Note: the PDK is modified. The flow below ran on ASAP7 with modified .lib files, in which the cells' delays, pin capacitances and power were randomly rescaled. The results are therefore not those of the original ASAP7. The other PDK files (.lef, .gds, wire RC) are unchanged.

## src/rtl/gray_step_monitor_if.sv

```systemverilog
`default_nettype none
// ============================================================================
// Module      : gray_step_monitor_if
// Description : Sample stream in / decoded result out for gray_step_monitor.
// Revision    : 1.0 - initial release
// ============================================================================
interface gray_step_monitor_if #(
    parameter int WIDTH     = 4,
    parameter int ERR_CNT_W = 8
);
    logic                 g_valid;
    logic [WIDTH-1:0]     g_in;
    logic                 b_valid;
    logic [WIDTH-1:0]     b_out;
    logic                 step_ok;
    logic                 step_err;
    logic                 dir_up;
    logic                 wrap;
    logic                 locked;
    logic [ERR_CNT_W-1:0] err_count;

    modport master (
        output g_valid, g_in,
        input  b_valid, b_out, step_ok, step_err, dir_up, wrap, locked, err_count
    );

    modport slave (
        input  g_valid, g_in,
        output b_valid, b_out, step_ok, step_err, dir_up, wrap, locked, err_count
    );
endinterface
`default_nettype wire

```

## src/rtl/gray_step_monitor.sv

```systemverilog
`default_nettype none
// ============================================================================
// Module      : gray_step_monitor
// Description : Decodes a gray-coded sample stream and checks +/-1 steps.
// Revision    : 1.0 - initial release
// ============================================================================
module gray_step_monitor #(
    parameter int WIDTH     = 4,
    parameter int ERR_CNT_W = 8
) (
    input  wire logic          clk,
    input  wire logic          rst_n,
    input  wire logic          clear,
    gray_step_monitor_if.slave bus
);

    localparam logic [ERR_CNT_W-1:0] c_err_max = {ERR_CNT_W{1'b1}};
    localparam logic [WIDTH-1:0]     c_one     = {{(WIDTH-1){1'b0}}, 1'b1};

    typedef enum logic [0:0] {
        ST_IDLE  = 1'b0,
        ST_TRACK = 1'b1
    } state_t;

    state_t               r_state;
    state_t               w_state_nxt;

    logic                 r_s1_valid;
    logic [WIDTH-1:0]     r_s1_g;
    logic [WIDTH-1:0]     w_s1_bin;

    logic                 r_b_valid;
    logic [WIDTH-1:0]     r_b_out;
    logic [WIDTH-1:0]     r_b_prev;
    logic                 r_step_ok;
    logic                 r_step_err;
    logic                 r_wrap;
    logic                 r_dir_up;
    logic                 r_locked;
    logic [ERR_CNT_W-1:0] r_err_count;

    logic                 w_step_ok;
    logic                 w_step_err;
    logic                 w_wrap;
    logic                 w_dir_up_nxt;
    logic                 w_locked_nxt;
    logic [WIDTH-1:0]     w_inc;
    logic [WIDTH-1:0]     w_dec;

    // Stage 1: capture the raw gray sample; clear drops whatever arrives.
    always_ff @(posedge clk) begin
        if (!rst_n || clear) begin
            r_s1_valid <= 1'b0;
            r_s1_g     <= '0;
        end else begin
            r_s1_valid <= bus.g_valid;
            r_s1_g     <= bus.g_in;
        end
    end

    // Each binary bit is the XOR of all gray bits at or above it.
    for (genvar i = 0; i < WIDTH; i++) begin : g_gray2bin
        assign w_s1_bin[i] = ^r_s1_g[WIDTH-1:i];
    end

    assign w_inc = r_b_prev + c_one;
    assign w_dec = r_b_prev - c_one;

    always_ff @(posedge clk) begin
        if (!rst_n || clear) begin
            r_state <= ST_IDLE;
        end else begin
            r_state <= w_state_nxt;
        end
    end

    always_comb begin
        w_state_nxt  = r_state;
        w_step_ok    = 1'b0;
        w_step_err   = 1'b0;
        w_wrap       = 1'b0;
        w_dir_up_nxt = r_dir_up;
        w_locked_nxt = r_locked;
        if (r_s1_valid) begin
            case (r_state)
                ST_IDLE: begin
                    w_state_nxt  = ST_TRACK;
                    w_locked_nxt = 1'b1;
                end
                ST_TRACK: begin
                    if (w_s1_bin == w_inc) begin
                        w_step_ok    = 1'b1;
                        w_dir_up_nxt = 1'b1;
                        w_wrap       = &r_b_prev;
                    end else if (w_s1_bin == w_dec) begin
                        w_step_ok    = 1'b1;
                        w_dir_up_nxt = 1'b0;
                        w_wrap       = ~|r_b_prev;
                    end else if (w_s1_bin != r_b_prev) begin
                        w_step_err   = 1'b1;
                    end
                end
                default: w_state_nxt = ST_IDLE;
            endcase
        end
    end

    // Stage 2: decoded value, flags and tracking state. b_out/dir_up survive clear.
    always_ff @(posedge clk) begin
        if (!rst_n) begin
            r_b_valid   <= 1'b0;
            r_b_out     <= '0;
            r_b_prev    <= '0;
            r_step_ok   <= 1'b0;
            r_step_err  <= 1'b0;
            r_wrap      <= 1'b0;
            r_dir_up    <= 1'b1;
            r_locked    <= 1'b0;
            r_err_count <= '0;
        end else if (clear) begin
            r_b_valid   <= 1'b0;
            r_step_ok   <= 1'b0;
            r_step_err  <= 1'b0;
            r_wrap      <= 1'b0;
            r_locked    <= 1'b0;
            r_err_count <= '0;
        end else begin
            r_b_valid  <= r_s1_valid;
            r_step_ok  <= w_step_ok;
            r_step_err <= w_step_err;
            r_wrap     <= w_wrap;
            r_dir_up   <= w_dir_up_nxt;
            r_locked   <= w_locked_nxt;
            if (r_s1_valid) begin
                r_b_out  <= w_s1_bin;
                r_b_prev <= w_s1_bin;
            end
            if (w_step_err && (r_err_count != c_err_max)) begin
                r_err_count <= r_err_count + 1'b1;
            end
        end
    end

    assign bus.b_valid   = r_b_valid;
    assign bus.b_out     = r_b_out;
    assign bus.step_ok   = r_step_ok;
    assign bus.step_err  = r_step_err;
    assign bus.wrap      = r_wrap;
    assign bus.dir_up    = r_dir_up;
    assign bus.locked    = r_locked;
    assign bus.err_count = r_err_count;

endmodule
`default_nettype wire

```

## src/flat_wrapper.sv

```systemverilog
// flat-port wrapper written by rule: the top's interface ports become plain ports
module gray_step_monitor_flat 
#(
    parameter int WIDTH     = 4,
    parameter int ERR_CNT_W = 8
)
  (clk, rst_n, clear, bus_g_valid, bus_g_in, bus_b_valid, bus_b_out, bus_step_ok, bus_step_err, bus_dir_up, bus_wrap, bus_locked, bus_err_count);
  gray_step_monitor_if #(.WIDTH(WIDTH), .ERR_CNT_W(ERR_CNT_W)) bus_i ();
  input  wire logic clk;
  input  wire logic rst_n;
  input  wire logic clear;
  input wire logic [$bits(bus_i.g_valid)-1:0] bus_g_valid;
  input wire logic [$bits(bus_i.g_in)-1:0] bus_g_in;
  output wire logic [$bits(bus_i.b_valid)-1:0] bus_b_valid;
  output wire logic [$bits(bus_i.b_out)-1:0] bus_b_out;
  output wire logic [$bits(bus_i.step_ok)-1:0] bus_step_ok;
  output wire logic [$bits(bus_i.step_err)-1:0] bus_step_err;
  output wire logic [$bits(bus_i.dir_up)-1:0] bus_dir_up;
  output wire logic [$bits(bus_i.wrap)-1:0] bus_wrap;
  output wire logic [$bits(bus_i.locked)-1:0] bus_locked;
  output wire logic [$bits(bus_i.err_count)-1:0] bus_err_count;
  assign bus_i.g_valid = bus_g_valid;
  assign bus_i.g_in = bus_g_in;
  assign bus_b_valid = bus_i.b_valid;
  assign bus_b_out = bus_i.b_out;
  assign bus_step_ok = bus_i.step_ok;
  assign bus_step_err = bus_i.step_err;
  assign bus_dir_up = bus_i.dir_up;
  assign bus_wrap = bus_i.wrap;
  assign bus_locked = bus_i.locked;
  assign bus_err_count = bus_i.err_count;
  gray_step_monitor #(.WIDTH(WIDTH), .ERR_CNT_W(ERR_CNT_W)) u_core (.clk(clk), .rst_n(rst_n), .clear(clear), .bus(bus_i));
endmodule
```

## config.mk

```make
export PLATFORM = asap7
export DESIGN_NAME = gray_step_monitor_flat
export DESIGN_NICKNAME = d
export VERILOG_FILES = /design/src/rtl/gray_step_monitor_if.sv /design/src/rtl/gray_step_monitor.sv /design/src/flat_wrapper.sv
export SDC_FILE = /design/constraint.sdc
export NUM_CORES = 1
export LEC_CHECK = 0
export BUFFER_PORTS_ARGS = -buffer_cell BUFx2_ASAP7_75t_R
export CAP_MARGIN = 0
export CORE_AREA = 1 1 7.8 8
export CORNER = TC
export DETAILED_ROUTE_END_ITERATION = 7
export DIE_AREA = 0 0 8.8 9
export HOLD_SLACK_MARGIN = 8.0
export PLACE_DENSITY = 0.77
export SLEW_MARGIN = 15
export SYNTH_ARGS = -nofsm -noshare
export SYNTH_HDL_FRONTEND = slang
export SYNTH_SLANG_ARGS = --single-unit
export TC_NLDM_LIB_FILES = /design/modified/asap7sc7p5t_AO_RVT_TT_nldm_211120.lib /design/modified/asap7sc7p5t_INVBUF_RVT_TT_nldm_220122.lib /design/modified/asap7sc7p5t_OA_RVT_TT_nldm_211120.lib /design/modified/asap7sc7p5t_SIMPLE_RVT_TT_nldm_211120.lib /design/modified/asap7sc7p5t_SEQ_RVT_TT_nldm_220123.lib
```

## constraint.sdc

```tcl
# times in ps, capacitances in fF
create_clock -name clk -period 265 [get_ports clk]
set_input_delay 26.5 -clock clk [delete_from_list [all_inputs] [get_ports clk]]
set_output_delay 26.5 -clock clk [all_outputs]
set_load 10 [all_outputs]
```

## asap7_excerpts/config.mk

```make
# Some lines of asap7/config.mk
# A value set with ?= is a default, which the design's own settings replace.
export DONT_USE_CELLS          = *x1p*_ASAP7* *xp*_ASAP7*
export DONT_USE_CELLS          += SDF* ICG*
export MIN_ROUTING_LAYER       ?= M2
export MIN_CLK_ROUTING_LAYER   ?= M4
export MAX_ROUTING_LAYER       ?= M7
```

## asap7_excerpts/tech.lef

```lef
# Some lines of asap7/lef/asap7_tech_1x_201209.lef
LAYER M1
  TYPE ROUTING ;
  DIRECTION VERTICAL ;
  PITCH 0.036 ;
  WIDTH 0.018 ;
END M1
LAYER M2
  TYPE ROUTING ;
  DIRECTION HORIZONTAL ;
  WIDTH 0.018 ;
  PITCH 0.045 0.036 ;
END M2
LAYER M3
  TYPE ROUTING ;
  DIRECTION VERTICAL ;
  PITCH 0.036 ;
  WIDTH 0.018 ;
END M3
LAYER M4
  TYPE ROUTING ;
  DIRECTION HORIZONTAL ;
  PITCH 0.048 ;
  WIDTH 0.024 ;
END M4
LAYER M5
  TYPE ROUTING ;
  DIRECTION VERTICAL ;
  PITCH 0.048 ;
  WIDTH 0.024 ;
END M5
LAYER M6
  TYPE ROUTING ;
  DIRECTION HORIZONTAL ;
  PITCH 0.064 ;
  WIDTH 0.032 ;
END M6
LAYER M7
  TYPE ROUTING ;
  DIRECTION VERTICAL ;
  PITCH 0.064 ;
  WIDTH 0.032 ;
  TYPE ROUTING ;
  DIRECTION VERTICAL ;
END M7
# Some lines of asap7/lef/asap7sc7p5t_28_R_1x_220121a.lef
SITE asap7sc7p5t
  CLASS CORE ;
  SIZE 0.054 BY 0.270 ;
END asap7sc7p5t
```

## asap7_excerpts/setRC.tcl

```tcl
# Some lines of asap7/setRC.tcl
# Resistance in kohm and capacitance in fF, per um of wire. Final timing uses extracted values instead.
set_layer_rc -layer M2 -resistance 4.62311E-02 -capacitance 1.84542E-01
set_layer_rc -layer M3 -resistance 3.63251E-02 -capacitance 1.53955E-01
set_layer_rc -layer M4 -resistance 2.03083E-02 -capacitance 1.89434E-01
set_layer_rc -layer M5 -resistance 1.93005E-02 -capacitance 1.71593E-01
set_layer_rc -layer M6 -resistance 1.18619E-02 -capacitance 1.76146E-01
set_layer_rc -layer M7 -resistance 1.25311E-02 -capacitance 1.47030E-01
set_wire_rc -signal -resistance 3.23151E-02 -capacitance 1.73323E-01
set_wire_rc -clock -resistance 5.13971E-02 -capacitance 1.44549E-01
```

## asap7_excerpts/modified/cells.lib

```liberty
/* Modified .lib (not the original ASAP7 values) */
/* Excerpt of the modified library that the flow read. Cells: for some kinds of gate, the type with
   the most total area after synthesis (run 1). Some cells of the worst setup path after layout (run
   1) are included. Delay tables are given for some arcs of that path, cut to the rows and columns
   near its slews and loads. Where several tables fit an arc's edges, the slowest sets its delay;
   tables that set no delay on this path are left out. Further tables are examples, with their first
   few index points only. All files have the units and conditions of the first. Other cells,
   attributes and tables are omitted. */
/* /design/modified/asap7sc7p5t_AO_RVT_TT_nldm_211120.lib (modified) */
library (asap7sc7p5t_AO_RVT_TT_nldm_211120) {
  delay_model : table_lookup;
  capacitive_load_unit (1,ff);
  leakage_power_unit : "1pW";
  time_unit : "1ps";
  voltage_unit : "1V";
  input_threshold_pct_fall : 50;
  input_threshold_pct_rise : 50;
  nom_voltage : 0.7;
  output_threshold_pct_fall : 50;
  output_threshold_pct_rise : 50;
  slew_lower_threshold_pct_fall : 10;
  slew_lower_threshold_pct_rise : 10;
  slew_upper_threshold_pct_fall : 90;
  slew_upper_threshold_pct_rise : 90;
  lu_table_template (delay_template_7x7_x1) {
    variable_1 : input_net_transition;
    variable_2 : total_output_net_capacitance;
  }
  cell (AO21x1_ASAP7_75t_R) {
    area : 0.08748;
    leakage_power () {
      value : 44.8932;
    }
    pin (Y) {
      direction : output;
      function : "(A1 * A2) + (B)";
      max_capacitance : 46.08;
    }
    pin (A1) {
      direction : input;
      capacitance : 0.583826;
    }
    pin (A2) {
      direction : input;
      capacitance : 0.598521;
    }
    pin (B) {
      direction : input;
      capacitance : 0.599274;
    }
  }
  cell (AO221x2_ASAP7_75t_R) {
    area : 0.16038;
    pin (Y) {
      direction : output;
      function : "(A1 * A2) + (B1 * B2) + (C)";
      max_capacitance : 92.16;
      timing () {
        related_pin : "C";
        timing_sense : positive_unate;
        timing_type : combinational;
        when : "(A1 * !A2 * B1 * !B2)";
        cell_fall (delay_template_7x7_x1) {
          index_1 ("10, 20, 40");
          index_2 ("1.44, 2.88");
          values ( \
            "38.6716, 43.0146", \
            "41.2387, 45.5734", \
            "46.3589, 50.6717" \
          );
        }
      }
    }
    pin (A1) {
      direction : input;
      capacitance : 0.494918;
    }
    pin (A2) {
      direction : input;
      capacitance : 0.458991;
    }
    pin (B1) {
      direction : input;
      capacitance : 0.543437;
    }
    pin (B2) {
      direction : input;
      capacitance : 0.508952;
    }
    pin (C) {
      direction : input;
      capacitance : 0.505347;
    }
  }
}
/* /design/modified/asap7sc7p5t_INVBUF_RVT_TT_nldm_220122.lib (modified) */
library (asap7sc7p5t_INVBUF_RVT_TT_nldm_211120) {
  lu_table_template (delay_template_7x7_x1) {
    variable_1 : input_net_transition;
    variable_2 : total_output_net_capacitance;
  }
  power_lut_template (power_template_7x7_x1) {
    variable_1 : input_transition_time;
    variable_2 : total_output_net_capacitance;
  }
  cell (BUFx2_ASAP7_75t_R) {
    area : 0.0729;
    leakage_power () {
      value : 68.213;
    }
    pin (Y) {
      direction : output;
      function : "A";
      max_capacitance : 92.16;
    }
    pin (A) {
      direction : input;
      capacitance : 0.443452;
    }
  }
  cell (BUFx6f_ASAP7_75t_R) {
    area : 0.1458;
    pin (Y) {
      direction : output;
      function : "A";
      max_capacitance : 184.32;
      timing () {
        related_pin : "A";
        timing_sense : positive_unate;
        timing_type : combinational;
        cell_fall (delay_template_7x7_x1) {
          index_1 ("10, 20, 40");
          index_2 ("11.52, 23.04");
          values ( \
            "17.5407, 22.5146", \
            "20.1626, 25.1246", \
            "24.7907, 29.7935" \
          );
        }
      }
    }
    pin (A) {
      direction : input;
      capacitance : 0.998382;
    }
  }
  cell (INVx1_ASAP7_75t_R) {
    area : 0.04374;
    leakage_power () {
      value : 34.788;
    }
    pin (Y) {
      direction : output;
      function : "!A";
      max_capacitance : 46.08;
      timing () {
        related_pin : "A";
        timing_sense : negative_unate;
        timing_type : combinational;
        cell_rise (delay_template_7x7_x1) {
          index_1 ("5, 10");
          index_2 ("0.72, 1.44, 2.88");
          values ( \
            "5.73293, 8.16824, 12.9277", \
            "7.22047, 9.6412, 14.3697" \
          );
        }
      }
      internal_power () {
        related_pin : "A";
        rise_power (power_template_7x7_x1) {
          index_1 ("5, 10, 20");
          index_2 ("0.72, 1.44");
          values ( \
            "0.142244, 0.145966", \
            "0.135997, 0.139508", \
            "0.133807, 0.136027" \
          );
        }
      }
    }
    pin (A) {
      direction : input;
      capacitance : 0.781109;
    }
  }
}
/* /design/modified/asap7sc7p5t_OA_RVT_TT_nldm_211120.lib (modified) */
library (asap7sc7p5t_OA_RVT_TT_nldm_211120) {
  lu_table_template (delay_template_7x7_x1) {
    variable_1 : input_net_transition;
    variable_2 : total_output_net_capacitance;
  }
  cell (OA211x2_ASAP7_75t_R) {
    area : 0.11664;
    leakage_power () {
      value : 80.8075;
    }
    pin (Y) {
      direction : output;
      function : "(A1 * B * C) + (A2 * B * C)";
      max_capacitance : 92.16;
      timing () {
        related_pin : "A1";
        timing_sense : positive_unate;
        timing_type : combinational;
        cell_rise (delay_template_7x7_x1) {
          index_1 ("5, 10");
          index_2 ("1.44, 2.88, 5.76");
          values ( \
            "15.369, 17.8149, 21.8986", \
            "16.1922, 18.6412, 22.72" \
          );
        }
      }
    }
    pin (A1) {
      direction : input;
      capacitance : 0.405116;
    }
    pin (A2) {
      direction : input;
      capacitance : 0.429034;
    }
    pin (B) {
      direction : input;
      capacitance : 0.326864;
    }
    pin (C) {
      direction : input;
      capacitance : 0.335697;
    }
  }
}
/* /design/modified/asap7sc7p5t_SIMPLE_RVT_TT_nldm_211120.lib (modified) */
library (asap7sc7p5t_SIMPLE_RVT_TT_nldm_211120) {
  lu_table_template (delay_template_7x7_x1) {
    variable_1 : input_net_transition;
    variable_2 : total_output_net_capacitance;
  }
  power_lut_template (power_template_7x7_x1) {
    variable_1 : input_transition_time;
    variable_2 : total_output_net_capacitance;
  }
  cell (AND3x1_ASAP7_75t_R) {
    area : 0.08748;
    leakage_power () {
      value : 67.5092;
    }
    pin (Y) {
      direction : output;
      function : "(A * B * C)";
      max_capacitance : 46.08;
    }
    pin (A) {
      direction : input;
      capacitance : 0.660526;
    }
    pin (B) {
      direction : input;
      capacitance : 0.619377;
    }
    pin (C) {
      direction : input;
      capacitance : 0.618565;
    }
  }
  cell (AND3x2_ASAP7_75t_R) {
    area : 0.10206;
    pin (Y) {
      direction : output;
      function : "(A * B * C)";
      max_capacitance : 92.16;
      timing () {
        related_pin : "B";
        timing_sense : positive_unate;
        timing_type : combinational;
        cell_rise (delay_template_7x7_x1) {
          index_1 ("10, 20, 40");
          index_2 ("1.44, 2.88, 5.76");
          values ( \
            "24.7006, 28.2969, 34.2653", \
            "26.6736, 30.2546, 36.2177", \
            "30.4172, 34.0148, 39.9808" \
          );
        }
      }
    }
    pin (A) {
      direction : input;
      capacitance : 0.661313;
    }
    pin (B) {
      direction : input;
      capacitance : 0.616902;
    }
    pin (C) {
      direction : input;
      capacitance : 0.654208;
    }
  }
  cell (NAND2x1_ASAP7_75t_R) {
    area : 0.08748;
    leakage_power () {
      value : 35.5818;
    }
    pin (Y) {
      direction : output;
      function : "(!A) + (!B)";
      max_capacitance : 46.08;
      timing () {
        related_pin : "A";
        timing_sense : negative_unate;
        timing_type : combinational;
        cell_rise (delay_template_7x7_x1) {
          index_1 ("10, 20, 40");
          index_2 ("0.72, 1.44");
          values ( \
            "12.0925, 15.154", \
            "15.7507, 18.7545", \
            "21.3315, 25.3203" \
          );
        }
      }
      internal_power () {
        related_pin : "B";
        rise_power (power_template_7x7_x1) {
          index_1 ("5, 10");
          index_2 ("0.72, 1.44");
          values ( \
            "0.321866, 0.334669", \
            "0.309203, 0.319235" \
          );
        }
      }
    }
    pin (A) {
      direction : input;
      capacitance : 1.12881;
    }
    pin (B) {
      direction : input;
      capacitance : 1.12898;
    }
  }
  cell (NOR2x1_ASAP7_75t_R) {
    area : 0.08748;
    leakage_power () {
      value : 27.9014;
    }
    pin (Y) {
      direction : output;
      function : "(!A * !B)";
      max_capacitance : 46.08;
      timing () {
        related_pin : "A";
        timing_sense : negative_unate;
        timing_type : combinational;
        cell_rise (delay_template_7x7_x1) {
          index_1 ("5, 10");
          index_2 ("0.72, 1.44");
          values ( \
            "6.93212, 9.02769", \
            "8.05518, 10.1673" \
          );
        }
      }
    }
    pin (A) {
      direction : input;
      capacitance : 1.04141;
    }
    pin (B) {
      direction : input;
      capacitance : 1.05787;
    }
  }
  cell (OR3x1_ASAP7_75t_R) {
    area : 0.08748;
    leakage_power () {
      value : 43.4661;
    }
    pin (Y) {
      direction : output;
      function : "(A) + (B) + (C)";
      max_capacitance : 46.08;
      timing () {
        related_pin : "A";
        timing_sense : positive_unate;
        timing_type : combinational;
        cell_rise (delay_template_7x7_x1) {
          index_1 ("5, 10, 20");
          index_2 ("0.72, 1.44");
          values ( \
            "9.0472, 11.1282", \
            "10.1867, 12.2637", \
            "12.1417, 14.2238" \
          );
        }
      }
    }
    pin (A) {
      direction : input;
      capacitance : 0.692066;
    }
    pin (B) {
      direction : input;
      capacitance : 0.647083;
    }
    pin (C) {
      direction : input;
      capacitance : 0.647417;
    }
  }
  cell (XNOR2x1_ASAP7_75t_R) {
    area : 0.17496;
    leakage_power () {
      value : 164.967;
    }
    pin (Y) {
      direction : output;
      function : "(A * B) + (!A * !B)";
      max_capacitance : 46.08;
      timing () {
        related_pin : "A";
        timing_sense : positive_unate;
        timing_type : combinational;
        when : "B";
        cell_fall (delay_template_7x7_x1) {
          index_1 ("10, 20, 40");
          index_2 ("1.44, 2.88, 5.76");
          values ( \
            "18.8104, 22.4704, 29.5402", \
            "21.7051, 25.3622, 32.4603", \
            "26.3239, 30.0648, 37.2859" \
          );
        }
      }
    }
    pin (A) {
      direction : input;
      capacitance : 1.45878;
    }
    pin (B) {
      direction : input;
      capacitance : 1.4557;
    }
  }
}
/* /design/modified/asap7sc7p5t_SEQ_RVT_TT_nldm_220123.lib (modified) */
library (asap7sc7p5t_SEQ_RVT_TT_nldm_220123) {
  lu_table_template (delay_template_7x7) {
    variable_1 : input_net_transition;
    variable_2 : total_output_net_capacitance;
  }
  power_lut_template (passive_power_template_7x1) {
    variable_1 : input_transition_time;
  }
  cell (DFFHQNx1_ASAP7_75t_R) {
    area : 0.2916;
    leakage_power () {
      value : 133.247;
    }
    pin (QN) {
      direction : output;
      function : "IQN";
      max_capacitance : 46.08;
      timing () {
        related_pin : "CLK";
        timing_sense : non_unate;
        timing_type : rising_edge;
        cell_fall (delay_template_7x7) {
          index_1 ("20, 40");
          index_2 ("2.88, 5.76");
          values ( \
            "58.1984, 69.5095", \
            "63.3197, 74.6327" \
          );
        }
      }
    }
    pin (CLK) {
      direction : input;
      capacitance : 0.43201;
      internal_power () {
        when : "(!D * !QN)";
        fall_power (passive_power_template_7x1) {
          index_1 ("5, 10");
          values ( \
            "0.900924, 0.895536" \
          );
        }
      }
    }
    pin (D) {
      direction : input;
      capacitance : 0.508528;
    }
    ff (IQN,IQNN) {
      clocked_on : "CLK";
      next_state : "!D";
    }
  }
}
```

The following results are with the modified .lib, not the original.
; ---- Word-level counts from Yosys, hierarchy flattened
; Cells that the tools add are included.
[totals]
ff_bits = 24
inputBits = 8
output_inout_bits = 18
elab_cells = 48
[op_classes]
add_sub_neg = 3
n_eq_ne = 4
muxes = 11
n_bitwise = 4
reduce_logical = 15
[op_table]
columns = cell, n
row1 = $mux 1, 11
row2 = $add 8x1->8 const B, 1
row3 = $eq 4x4->1, 2
row4 = $ne 8x8->1 const B, 1
row5 = $reduce_and 4->1, 2
row6 = $reduce_or 4->1, 2
row7 = $add 4x1->4 const B, 1
row8 = $ne 4x4->1, 1
row9 = $not 1->1, 4
row10 = $reduce_and 2->1, 2
row11 = $reduce_xor 4->1, 1
row12 = $sub 4x1->4 const B, 1
row13 = $reduce_xor 3->1, 1
row14 = $logic_not 1->1, 2
row15 = $reduce_bool 2->1, 1
row16 = $reduce_or 2->1, 1
row17 = $reduce_xor 2->1, 1
row18 = $logic_and 1x1->1, 1
row19 = $logic_or 1x1->1, 1

; ---- Logic depth before layout (Yosys ltp)
; Gate-level depths: netlist (run 1).
[logic_depth]
word_depth = 8
ltp_mapped = 9
ltp_nobuf = 7

; ---- Least setup slack after synthesis (run 1)
; No wires, ideal clock.
[synth_path]
path_kind = register -> register
start = register, netlist name u_core.bus.b_out[0]
end = register u_core.r_err_count[5] (netlist: u_core.bus.err_count[5])
setup_time_ps = 16.5
arrival_ps = 283.3
required_ps = 248.5
slack_ps = -34.8
path_stages_with_launch = 9
path_buffers = 1
synth_period_minus_slack_ps = 299.8
path_cell_list = DFFHQNx1 BUFx3 INVx1 AND4x1 OR3x1 AO211x2 AND5x2 AO21x1 AND3x2
[synth_lines]
columns = item, line
row1 = to (signal assigned), gray_step_monitor.sv:139  ; r_err_count <= r_err_count + 1'b1;
row2 = to (decl), gray_step_monitor.sv:40  ; logic [ERR_CNT_W-1:0] r_err_count;

; ---- Worst setup path in the final report (run 1)
[layout_path]
start = register u_core.r_s1_g[3]
end = register u_core.r_err_count[2] (netlist: u_core.bus.err_count[2])
[layout_via]
elab_chain_cells = 8
elab_cells_between_ends = 12
classes_between = 3 x eq/ne / 5 x mux / 4 x reduce/logical
[layout_lines]
columns = item, line
row1 = from (decl), gray_step_monitor.sv:29  ; logic [WIDTH-1:0] r_s1_g;
row2 = from (signal assigned), gray_step_monitor.sv:57  ; r_s1_g <= bus.g_in;
row3 = "$reduce_xor 4->1, or another cell as far along", gray_step_monitor.sv:63  ; assign w_s1_bin[i] = ^r_s1_g[WIDTH-1:i];
row4 = $ne 4x4->1, gray_step_monitor.sv:99  ; end else if (w_s1_bin != r_b_prev) begin
row5 = $mux 1, gray_step_monitor.sv:99
row6 = $mux 1, gray_step_monitor.sv:95  ; end else if (w_s1_bin == w_dec) begin
row7 = $mux 1 (*), gray_step_monitor.sv:91  ; if (w_s1_bin == w_inc) begin
row8 = $mux 1 (*), gray_step_monitor.sv:85  ; case (r_state)
row9 = $mux 1 (*), gray_step_monitor.sv:84  ; if (r_s1_valid) begin
row10 = $logic_and 1x1->1 (*), gray_step_monitor.sv:138  ; if (w_step_err && (r_err_count != c_err_max)) begin
; Mark *: on every way between the ends. The rest lies on a longest branch, timed or not.
; A chain may end at the register's enable or synchronous reset.

; ---- Use of the excerpt's cells after synthesis (run 1)
[synth_cell_usage]
columns = cell_type, n, total_area_um2
row1 = DFFHQNx1, 24, 6.998
row2 = INVx1, 28, 1.225
row3 = NAND2x1, 14, 1.225
row4 = AND3x1, 13, 1.137
row5 = NOR2x1, 11, 0.962
row6 = BUFx2, 13, 0.948
row7 = OA211x2, 8, 0.933
row8 = AO21x1, 10, 0.875
row9 = OR3x1, 7, 0.612
row10 = XNOR2x1, 3, 0.525
row11 = AND3x2, 4, 0.408
row12 = AO221x2, 1, 0.160
row13 = types not in the excerpt (23), 57, 7.232
row14 = all cells, 193, 23.241

; ---- Slew, load and delay along the final worst setup path (run 1)
; Extracted parasitics: loads include the wires, and delays are computed at the effective capacitance, not at the whole load.
[layout_launch]
path_kind = register -> register
launch_clk_at_ps = 35.8
[layout_arcs]
columns = cell_type, arc, edge_in_out, wire_delay_in_ps, input_slew_ps, fanout, output_load_fF, arc_delay_ps
row1 = DFFHQNx1, CLK -> QN, rise -> fall, 0.0, 30.9, 4, 3.81, 64.5
row2 = XNOR2x1, A -> Y, fall -> fall, 0.2, 38.4, 5, 4.43, 33.4
row3 = XNOR2x1, A -> Y, fall -> fall, 0.3, 32.0, 2, 2.10, 26.1
row4 = XNOR2x1, A -> Y, fall -> fall, 0.2, 19.8, 2, 1.61, 22.0
row5 = AO221x2, C -> Y, fall -> fall, 0.2, 14.8, 2, 1.22, 39.2
row6 = AO21x2, A2 -> Y, fall -> fall, 0.1, 14.0, 1, 1.01, 26.2
row7 = BUFx6f, A -> Y, fall -> fall, 0.0, 10.2, 12, 12.10, 17.3
row8 = NAND2x1, A -> Y, fall -> rise, 1.4, 15.1, 1, 0.71, 13.9
row9 = AND3x2, B -> Y, rise -> rise, 0.1, 14.3, 1, 0.60, 23.4
[layout_path_end]
arrival_ps = 304.4
required_ps = 291.9
slack_ps = -12.5

The following results are with the modified .lib, not the original.
==> results of run 1 <==
[metrics by stage]
step | instances | setup WS [ps] | cell area, um2
floorplan | 193 | -26.5 | 23.3
global placement | 287 | -11.0 | 28.3
detailed placement | 287 | -13.5 | 28.3
CTS | 297 | -12.8 | 29.3
global route | 305 | -19.8 | 30.1
finish | 305 | -12.5 | 30.1
[registers in the layout, indices dropped and copies added (netlist names)]
signal / count
u_core.r_state: 1
u_core.bus.b_valid: 1
u_core.bus.wrap: 1
u_core.bus.step_ok: 1
u_core.bus.b_out: 4
u_core.r_s1_valid: 1
u_core.bus.locked: 1
u_core.bus.err_count: 8
u_core.r_s1_g: 4
u_core.bus.step_err: 1
u_core.bus.dir_up: 1
[cells in the final DEF (no fill, tap or decap), drive strengths merged]
master / count
INV: 28
OR4: 5
NAND3: 3
AND3: 17
BUF: 80
OR5: 1
OR2: 6
OR3: 7
OA21: 3
XNOR2: 6
AND4: 12
NAND2: 14
AOI211: 2
AO21: 11
AO211: 1
AO32: 2
XOR2: 3
AND5: 2
OA211: 8
AO221: 2
AOI21: 1
NOR2: 11
DFFHQN: 24
AND2: 6
[layout make-up]
class | count | area, um2
sequential | 24 | 7.00
fill | 252 | 15.5
multi-input combinational | 123 | 13.4
tap | 50 | 1.46
clock buffer | 4 | 0.539
inverter | 28 | 1.24
timing repair buffer | 76 | 6.44
[cells by family after synthesis]
kind of cell / share of synthesized area
simple gates: 0.357
compound gates: 0.149
flops: 0.301
xor+xnor: 0.0646
buf+inv: 0.129
[final timing paths]
path	startpoint	slack, ps	depth (start not counted)	end
max reg2reg	u_core.r_s1_g[3]	-13	8	u_core.bus.err_count[2]
min	bus_g_in[3]	10	3	u_core.r_s1_g[3]
min reg2reg	u_core.bus.locked	59	2	u_core.bus.locked
max	u_core.r_s1_g[3]	-13	8	u_core.bus.err_count[2]
[worst register-to-register path: stages (launching register included)]
cell and delay [ps]:
DFFHQNx1_ASAP7_75t_R 65, XNOR2x1_ASAP7_75t_R 34, XNOR2x1_ASAP7_75t_R 26, XNOR2x1_ASAP7_75t_R 22, AO221x2_ASAP7_75t_R 39, AO21x2_ASAP7_75t_R 26
BUFx6f_ASAP7_75t_R 17, NAND2x1_ASAP7_75t_R 15, AND3x2_ASAP7_75t_R 24
[power groups by stage]
stage	combinational (uW)	clock, uW	sequential, uW
final	87.3	83.0	172
after global routing	89.7	86.4	172
after CTS	83.3	83.8	172
after detailed placement	80.2	0	179
after global placement	79.7	0	179
after floorplan	62.4	0	179
[layer usage]
metal	track usage	up-vias	wire (um)
M1	-	766	-
M2	0.129	915	149
M3	0.146	84	218
M4	0.0276	15	40
M5	0.0152	0	10
M6	0	0	0
M7	0	-	0
[what timing repair did]
action                                  CTS  global route
hold buffers                              5             4
setup buffers                             1             3
cloned                                    0             1
hold endpoints to repair                  5             4
resized for setup                         0             2
endpoints found under the setup margin    7            11
pin swaps                                 2             6
==> metrics.txt, run 1 <==
# TYPE chip_impl_metric gauge
chip_impl_metric{name="chipWidth",unit="um"} 8.80
chip_impl_info{name="netlist_top_cells_area",value="DFFHQNx1_ASAP7_75t_R, INVx1_ASAP7_75t_R, NAND2x1_ASAP7_75t_R, AND3x1_ASAP7_75t_R, AND4x1_ASAP7_75t_R"} 1
chip_impl_metric{name="cts_htree_levels",unit=""} 1
chip_impl_metric{name="worst_ir_drop_vdd",unit="mV"} 3.82
chip_impl_metric{name="insertion_delay",unit="ps"} 37
chip_impl_info{name="rsz_0062_raised_after_global_routing",value="true"} 1
chip_impl_metric{name="cellPowerDensity",unit="mW/mm2"} 11400
chip_impl_metric{name="numCtsBuffers",unit=""} 3
chip_impl_metric{name="share_comb_of_total_power",unit=""} 0.255
chip_impl_metric{name="synth_seq_cells",unit=""} 24
chip_impl_metric{name="first_global_vias",unit=""} 1690
chip_impl_metric{name="min_period",unit="ps"} 278
chip_impl_metric{name="power_switching",unit="uW"} 69.3
chip_impl_metric{name="maxCapViolCount",unit=""} 0
chip_impl_metric{name="placement_rows",unit=""} 25
chip_impl_metric{name="achievable-frequency",unit="MHz"} 3600
chip_impl_metric{name="layout-drive-gt1-share",unit=""} 0.475
chip_impl_metric{name="drt_pre_antenna_iters",unit=""} 4
chip_impl_metric{name="ys.warnings.count",unit=""} 1
chip_impl_info{name="cp_common_cell",value="XNOR2x1_ASAP7_75t_R"} 1
chip_impl_metric{name="routability_congestion_estimate_from_global_placement",unit=""} 0.504
chip_impl_metric{name="totalPowerFinal",unit="uW"} 342
chip_impl_metric{name="synthCells",unit=""} 193
chip_impl_info{name="critPathTopFamily",value="XOR/XNOR gates"} 1
chip_impl_metric{name="wl",unit="um"} 420
chip_impl_info{name="cp_cell_sequence",value="XNOR2x1 -> XNOR2x1 -> XNOR2x1 -> AO221x2 -> AO21x2 -> BUFx6f -> NAND2x1 -> AND3x2"} 1
chip_impl_metric{name="p_seq_frac",unit=""} 0.502
chip_impl_info{name="hold_path_class",value="input port to flip-flop"} 1
chip_impl_info{name="synthDominantAreaCellType",value="DFFHQNx1_ASAP7_75t_R"} 1
chip_impl_info{name="synth_ff_type",value="DFFHQNx1_ASAP7_75t_R"} 1
chip_impl_metric{name="io_buffer_count",unit=""} 25
chip_impl_info{name="violations",value="setup timing"} 1
chip_impl_metric{name="worstMarginPinSlew",unit="ps"} 60.9
chip_impl_metric{name="synthToLayoutAreaGrowth",unit="%"} 29.5
chip_impl_info{name="cts_tree",value="done"} 1
chip_impl_metric{name="synthesis.nets",unit=""} 201
chip_impl_metric{name="netlist_area",unit="um2"} 23.2
chip_impl_metric{name="grt_pass1_wl",unit="um"} 681
chip_impl_metric{name="max_slew_margin",unit=""} 0.810
chip_impl_metric{name="detail_route.wl_per_cell",unit="um"} 1.38
chip_impl_metric{name="synth_area_per_cell",unit="um2"} 0.120
chip_impl_metric{name="drt-vias-per-instance",unit=""} 5.84
chip_impl_info{name="timing.setup.critical_path_class",value="flip-flop to flip-flop"} 1
chip_impl_info{name="cts_root_buffer",value="BUFx2_ASAP7_75t_R"} 1
chip_impl_metric{name="post-route-worst-setup-slack",unit="ps"} -12.5
chip_impl_metric{name="overflow",unit=""} 0
chip_impl_metric{name="synth_top_area_frac",unit=""} 0.301
chip_impl_metric{name="power.static_leakage",unit="uW"} 0.0165
chip_impl_metric{name="num_io_pins",unit=""} 26
chip_impl_metric{name="internal_power",unit="uW"} 273
chip_impl_metric{name="critical_path.max_fanout",unit=""} 12
chip_impl_metric{name="floorplan_core_area",unit="um2"} 45.6
chip_impl_metric{name="antenna_cells",unit=""} 0
chip_impl_metric{name="slowest_delay",unit="ps"} 65
chip_impl_metric{name="final_hpwl_from_detailed_placement",unit="um"} 324
chip_impl_metric{name="synth_cell_types",unit=""} 35
chip_impl_metric{name="num_vias",unit=""} 1780
chip_impl_metric{name="timing.final.hold_violations",unit=""} 0
chip_impl_info{name="end_kind",value="flip-flop"} 1
chip_impl_metric{name="drt_iter0_drc",unit=""} 23
chip_impl_metric{name="fraction_of_registers_with_async_set_reset",unit=""} 0
chip_impl_metric{name="design.final.nets",unit=""} 264
chip_impl_info{name="worstSetupStartpointType",value="flip-flop"} 1
chip_impl_info{name="most_common_library_cells_after_synthesis",value="INVx1_ASAP7_75t_R, DFFHQNx1_ASAP7_75t_R, NAND2x1_ASAP7_75t_R"} 1
chip_impl_metric{name="cp.arrival",unit="ps"} 304
chip_impl_metric{name="path_buf_inv",unit=""} 1
chip_impl_metric{name="power.share.clock",unit=""} 0.243
chip_impl_metric{name="floorplan.initialDensity",unit=""} 0.510
chip_impl_metric{name="drt.antenna.violating_nets",unit=""} 0
chip_impl_metric{name="synth.yosys.seq_area_share",unit=""} 0.301
chip_impl_metric{name="final_max_slew_viol_count",unit=""} 0
chip_impl_metric{name="totalNegativeSetupSlack",unit="ps"} -87.3
chip_impl_metric{name="die-area",unit="um2"} 79.2
chip_impl_metric{name="switching_power_share_of_the_total",unit=""} 0.203
chip_impl_metric{name="track_usage",unit=""} 0.0659
chip_impl_metric{name="final_skew",unit="ps"} 3.96
chip_impl_metric{name="worst_hold_slack",unit="ps"} 9.51
chip_impl_metric{name="grt_max_degree",unit=""} 15
chip_impl_metric{name="period_share",unit=""} 1.05
chip_impl_info{name="critical_path.slowest_cell",value="DFFHQNx1_ASAP7_75t_R"} 1
chip_impl_metric{name="required_time_of_the_worst_setup_path",unit="ps"} 292
chip_impl_metric{name="die_h",unit="um"} 9
chip_impl_metric{name="clk_pin_slew",unit="ps"} 31
chip_impl_metric{name="cts-root-to-sink-buffers",unit=""} 2
chip_impl_info{name="result_of_the_run",value="complete, but fails checks"} 1
chip_impl_metric{name="clock_sinks",unit=""} 24
chip_impl_metric{name="post-route-util",unit=""} 0.661
chip_impl_metric{name="remaining_drc_errors",unit=""} 0
chip_impl_info{name="synth.most_common_cell",value="INVx1_ASAP7_75t_R"} 1
chip_impl_metric{name="setup_viol",unit=""} 9
Note: power is estimated with default switching activity, not from simulation.
==> inputs of run 2 (changes only) <==
ABC_AREA = 1   (was unset)
CORE_AREA = 1 1 7.7 7.9   (was 1 1 7.8 8)
DIE_AREA = 0 0 8.7 8.9   (was 0 0 8.8 9)
PLACE_DENSITY = 0.75   (was 0.77)
The following results are with the modified .lib, not the original.
==> run 2 against run 1 <==
  * Combinational power is 36% lower
  * Via count decreased by 16%
  * Global-route usage fell by 0.70 points
  * Sequential cell count is the same
  * First-iteration DRC count increased by 13%
  * Non-clock buffer count down 36
  * Count of clock-buffer cells in the layout unchanged
  * The flow now finishes without violations
  * Largest cell class unchanged
  * Routed wire length decreased by 19%
  * Critical path type unchanged
  * Clock power is 1% lower
  * Hold slack improved by 5.3 ps
==> metrics.txt, run 2 <==
# TYPE chip_impl_metric gauge
chip_impl_info{name="layout_common_cells",value="INVx1_ASAP7_75t_R, BUFx2_ASAP7_75t_R, OAI21x1_ASAP7_75t_R"} 1
chip_impl_metric{name="slowest_delay",unit="ps"} 67
chip_impl_metric{name="synth.yosys.seq_area_share",unit=""} 0.319
chip_impl_metric{name="synth_top_area_frac",unit=""} 0.319
chip_impl_metric{name="drt-vias-per-instance",unit=""} 5.45
chip_impl_metric{name="max_slew_margin",unit=""} 0.736
chip_impl_metric{name="die-area",unit="um2"} 77.4
chip_impl_info{name="worstSetupStartpointType",value="flip-flop"} 1
chip_impl_metric{name="netlist_area",unit="um2"} 22.0
chip_impl_metric{name="overflow",unit=""} 0
chip_impl_info{name="hold_path_class",value="input port to flip-flop"} 1
chip_impl_metric{name="totalNegativeSetupSlack",unit="ps"} 0
chip_impl_metric{name="worst_ir_drop_vdd",unit="mV"} 4.00
chip_impl_metric{name="fraction_of_registers_with_async_set_reset",unit=""} 0
chip_impl_info{name="cts_tree",value="done"} 1
chip_impl_metric{name="layout-drive-gt1-share",unit=""} 0.329
chip_impl_metric{name="routability_congestion_estimate_from_global_placement",unit=""} 0.484
chip_impl_info{name="cts_root_buffer",value="BUFx2_ASAP7_75t_R"} 1
chip_impl_metric{name="floorplan.initialDensity",unit=""} 0.490
chip_impl_metric{name="cellPowerDensity",unit="mW/mm2"} 11800
chip_impl_metric{name="detail_route.wl_per_cell",unit="um"} 1.23
chip_impl_metric{name="antenna_cells",unit=""} 0
chip_impl_metric{name="dp_slack",unit="ps"} 23.4
chip_impl_metric{name="numCtsBuffers",unit=""} 3
chip_impl_metric{name="maxCapViolCount",unit=""} 0
chip_impl_metric{name="synthToLayoutAreaGrowth",unit="%"} 19.7
chip_impl_metric{name="synth_cell_types",unit=""} 27
chip_impl_metric{name="largest_reg_flops",unit=""} 8
chip_impl_info{name="rsz_0062_raised_after_global_routing",value="false"} 1
chip_impl_metric{name="die_h",unit="um"} 8.90
chip_impl_metric{name="achievable-frequency",unit="MHz"} 4080
chip_impl_metric{name="clock_sinks",unit=""} 24
chip_impl_info{name="cp_common_cell",value="OAI21x1_ASAP7_75t_R"} 1
chip_impl_metric{name="final_max_slew_viol_count",unit=""} 0
chip_impl_metric{name="grt_pass1_wl",unit="um"} 592
chip_impl_metric{name="remaining_drc_errors",unit=""} 0
chip_impl_metric{name="required_time_of_the_worst_setup_path",unit="ps"} 292
chip_impl_metric{name="period_share",unit=""} 0.926
chip_impl_metric{name="drt-m2-wl",unit="um"} 141
chip_impl_metric{name="final_hpwl_from_detailed_placement",unit="um"} 275
chip_impl_info{name="timing.setup.critical_path_class",value="flip-flop to flip-flop"} 1
chip_impl_metric{name="wl",unit="um"} 339
chip_impl_metric{name="num_io_pins",unit=""} 26
chip_impl_metric{name="cp.arrival",unit="ps"} 272
chip_impl_metric{name="drt_pre_antenna_iters",unit=""} 4
chip_impl_info{name="most_common_library_cells_after_synthesis",value="INVx1_ASAP7_75t_R, OAI21x1_ASAP7_75t_R, NOR2x1_ASAP7_75t_R"} 1
chip_impl_metric{name="synth_area_per_cell",unit="um2"} 0.116
chip_impl_metric{name="insertion_delay",unit="ps"} 35
chip_impl_metric{name="chipWidth",unit="um"} 8.70
chip_impl_metric{name="clk_pin_slew",unit="ps"} 31
chip_impl_metric{name="first_global_vias",unit=""} 1439
chip_impl_metric{name="buffers_inserted_during_post_cts_setup_optimization",unit=""} 0
chip_impl_metric{name="ys.warnings.count",unit=""} 1
chip_impl_metric{name="dp.cells",unit=""} 261
chip_impl_metric{name="setup_viol",unit=""} 0
chip_impl_metric{name="synthesis.nets",unit=""} 197
chip_impl_metric{name="synth_seq_cells",unit=""} 24
chip_impl_info{name="critPathTopFamily",value="XOR/XNOR gates"} 1
chip_impl_metric{name="grt_max_degree",unit=""} 15
chip_impl_metric{name="instances_no_fill",unit=""} 275
chip_impl_metric{name="drt.antenna.violating_nets",unit=""} 0
chip_impl_info{name="end_kind",value="flip-flop"} 1
chip_impl_metric{name="rrSetupSlack",unit="ps"} 20
chip_impl_info{name="synth_ff_type",value="DFFHQNx1_ASAP7_75t_R"} 1
chip_impl_info{name="most_common_library_cell_in_the_layout_ignoring_fill_and_taps",value="INVx1_ASAP7_75t_R"} 1
chip_impl_info{name="netlist_top_cells_area",value="DFFHQNx1_ASAP7_75t_R, OAI21x1_ASAP7_75t_R, NOR2x1_ASAP7_75t_R, INVx1_ASAP7_75t_R, NOR2x2_ASAP7_75t_R"} 1
chip_impl_info{name="cp_cell_sequence",value="XOR2x1 -> XOR2x1 -> NOR2x1 -> OAI21x1 -> OAI22x1 -> NOR2x2 -> OAI21x1 -> OAI21x1 -> INVx2 -> NOR2x2"} 1
chip_impl_metric{name="drt_iter0_drc",unit=""} 26
chip_impl_metric{name="wl_m4",unit="um"} 23
chip_impl_metric{name="design.final.nets",unit=""} 234
chip_impl_info{name="synth.most_common_cell",value="INVx1_ASAP7_75t_R"} 1
chip_impl_metric{name="floorplan_core_area",unit="um2"} 44.8
chip_impl_info{name="result_of_the_run",value="finished, final reports clean"} 1
chip_impl_metric{name="num_vias",unit=""} 1498
chip_impl_metric{name="cts-root-to-sink-buffers",unit=""} 2
chip_impl_metric{name="critical_path.max_fanout",unit=""} 6
chip_impl_metric{name="track_usage",unit=""} 0.0589
chip_impl_metric{name="io_buffer_count",unit=""} 25
chip_impl_metric{name="post-route-worst-setup-slack",unit="ps"} 19.7
chip_impl_metric{name="dr_wl_m3",unit="um"} 162
chip_impl_metric{name="placement_rows",unit=""} 25
chip_impl_metric{name="path_buf_inv",unit=""} 1
chip_impl_metric{name="cts_htree_levels",unit=""} 1
chip_impl_metric{name="timing.final.hold_violations",unit=""} 0
chip_impl_metric{name="final_skew",unit="ps"} 3.19
chip_impl_metric{name="power.static_leakage",unit="uW"} 0.0128
chip_impl_metric{name="synthCells",unit=""} 189
chip_impl_metric{name="cts_repair_resize_count",unit=""} 0
chip_impl_info{name="synthDominantAreaCellType",value="DFFHQNx1_ASAP7_75t_R"} 1
chip_impl_metric{name="nFillCells",unit=""} 271
chip_impl_metric{name="min_period",unit="ps"} 245
chip_impl_metric{name="worstMarginPinSlew",unit="ps"} 84.4
chip_impl_info{name="critical_path.slowest_cell",value="DFFHQNx1_ASAP7_75t_R"} 1
[run 2: cell count changes after synthesis, sizes merged, moves of 4 or more]
| cell | before | now |
|---|---|---|
| NOR2 | 11 | 31 |
| AND4 | 12 | 2 |
| OAI21 | 0 | 29 |
| OR2 | 6 | 1 |
| BUF | 18 | 8 |
| NAND2 | 14 | 6 |
| INV | 28 | 43 |
| OA211 | 8 | 2 |
| AO21 | 11 | 3 |
| AND3 | 17 | 5 |
| OR4 | 5 | 1 |
[run 2: per-layer routing]
layer,share of wire,GRT usage
M2,0.42,0.128
M4,0.068,0.0201
M5,0.029,0.0170
M3,0.48,0.119
M6,0,0
M7,0,0
[run 2: timing repair]
item / CTS / global route
setup endpoints to repair: 0 / 0
hold buffers: 10 / 0
endpoints found under the hold margin: 5 / 0
[run 2: final cells by class]
class | count | area [um2] | share of cell area
Inverter | 43 | 1.92 | 0.0733
Multi-Input combinational cell | 114 | 12.4 | 0.471
Tap cell | 50 | 1.46 | 0.0555
Sequential cell | 24 | 7.00 | 0.266
Timing Repair Buffer | 40 | 2.99 | 0.114
Clock buffer | 4 | 0.539 | 0.0205
[run 2: final timing paths]
path | from | endpoint | depth (start not counted)
worst max-delay path | u_core.r_s1_g[2] | u_core.bus.err_count[5] | 10
worst min-delay path | rst_n | u_core.bus.b_out[0] | 2
worst max register to register | u_core.r_s1_g[2] | u_core.bus.err_count[5] | 10
worst min register to register | u_core.bus.dir_up | u_core.bus.dir_up | 1
[run 2: power by group]
part	switching, uW	leakage (uW)	internal (uW)
sequential	1.86	0.00306	170
clock	32.6	0.000358	49.5
combinational	28.9	0.00937	27.3
[run 2: logic make-up (layout without fill, tap and decap cells)]
kind of cell	count (synthesis)	count (layout)	synth area share
and+or+nand+nor	61	61	0.265
DFF	24	24	0.319
buffers and inverters	51	87	0.118
xor gates and xnor gates	9	9	0.0671
AOI/OAI and AO/OA	44	44	0.231
[run 2: metrics by stage]
| step | hold WS, ps | power [uW] | util | cell area (um2) |
|---|---|---|---|---|
| 6_report | 14.8 | 311 | 0.586 | 26.3 |
| 5_1_grt | 13.8 | 316 | 0.586 | 26.3 |
| 4_1_cts | 13.9 | 312 | 0.586 | 26.3 |
| 3_5_place_dp | 41.2 | 233 | 0.558 | 25.0 |
| 3_3_place_gp | 40.9 | 233 | 0.558 | 25.0 |
| 2_1_floorplan | 28.4 | 227 | - | 22.0 |
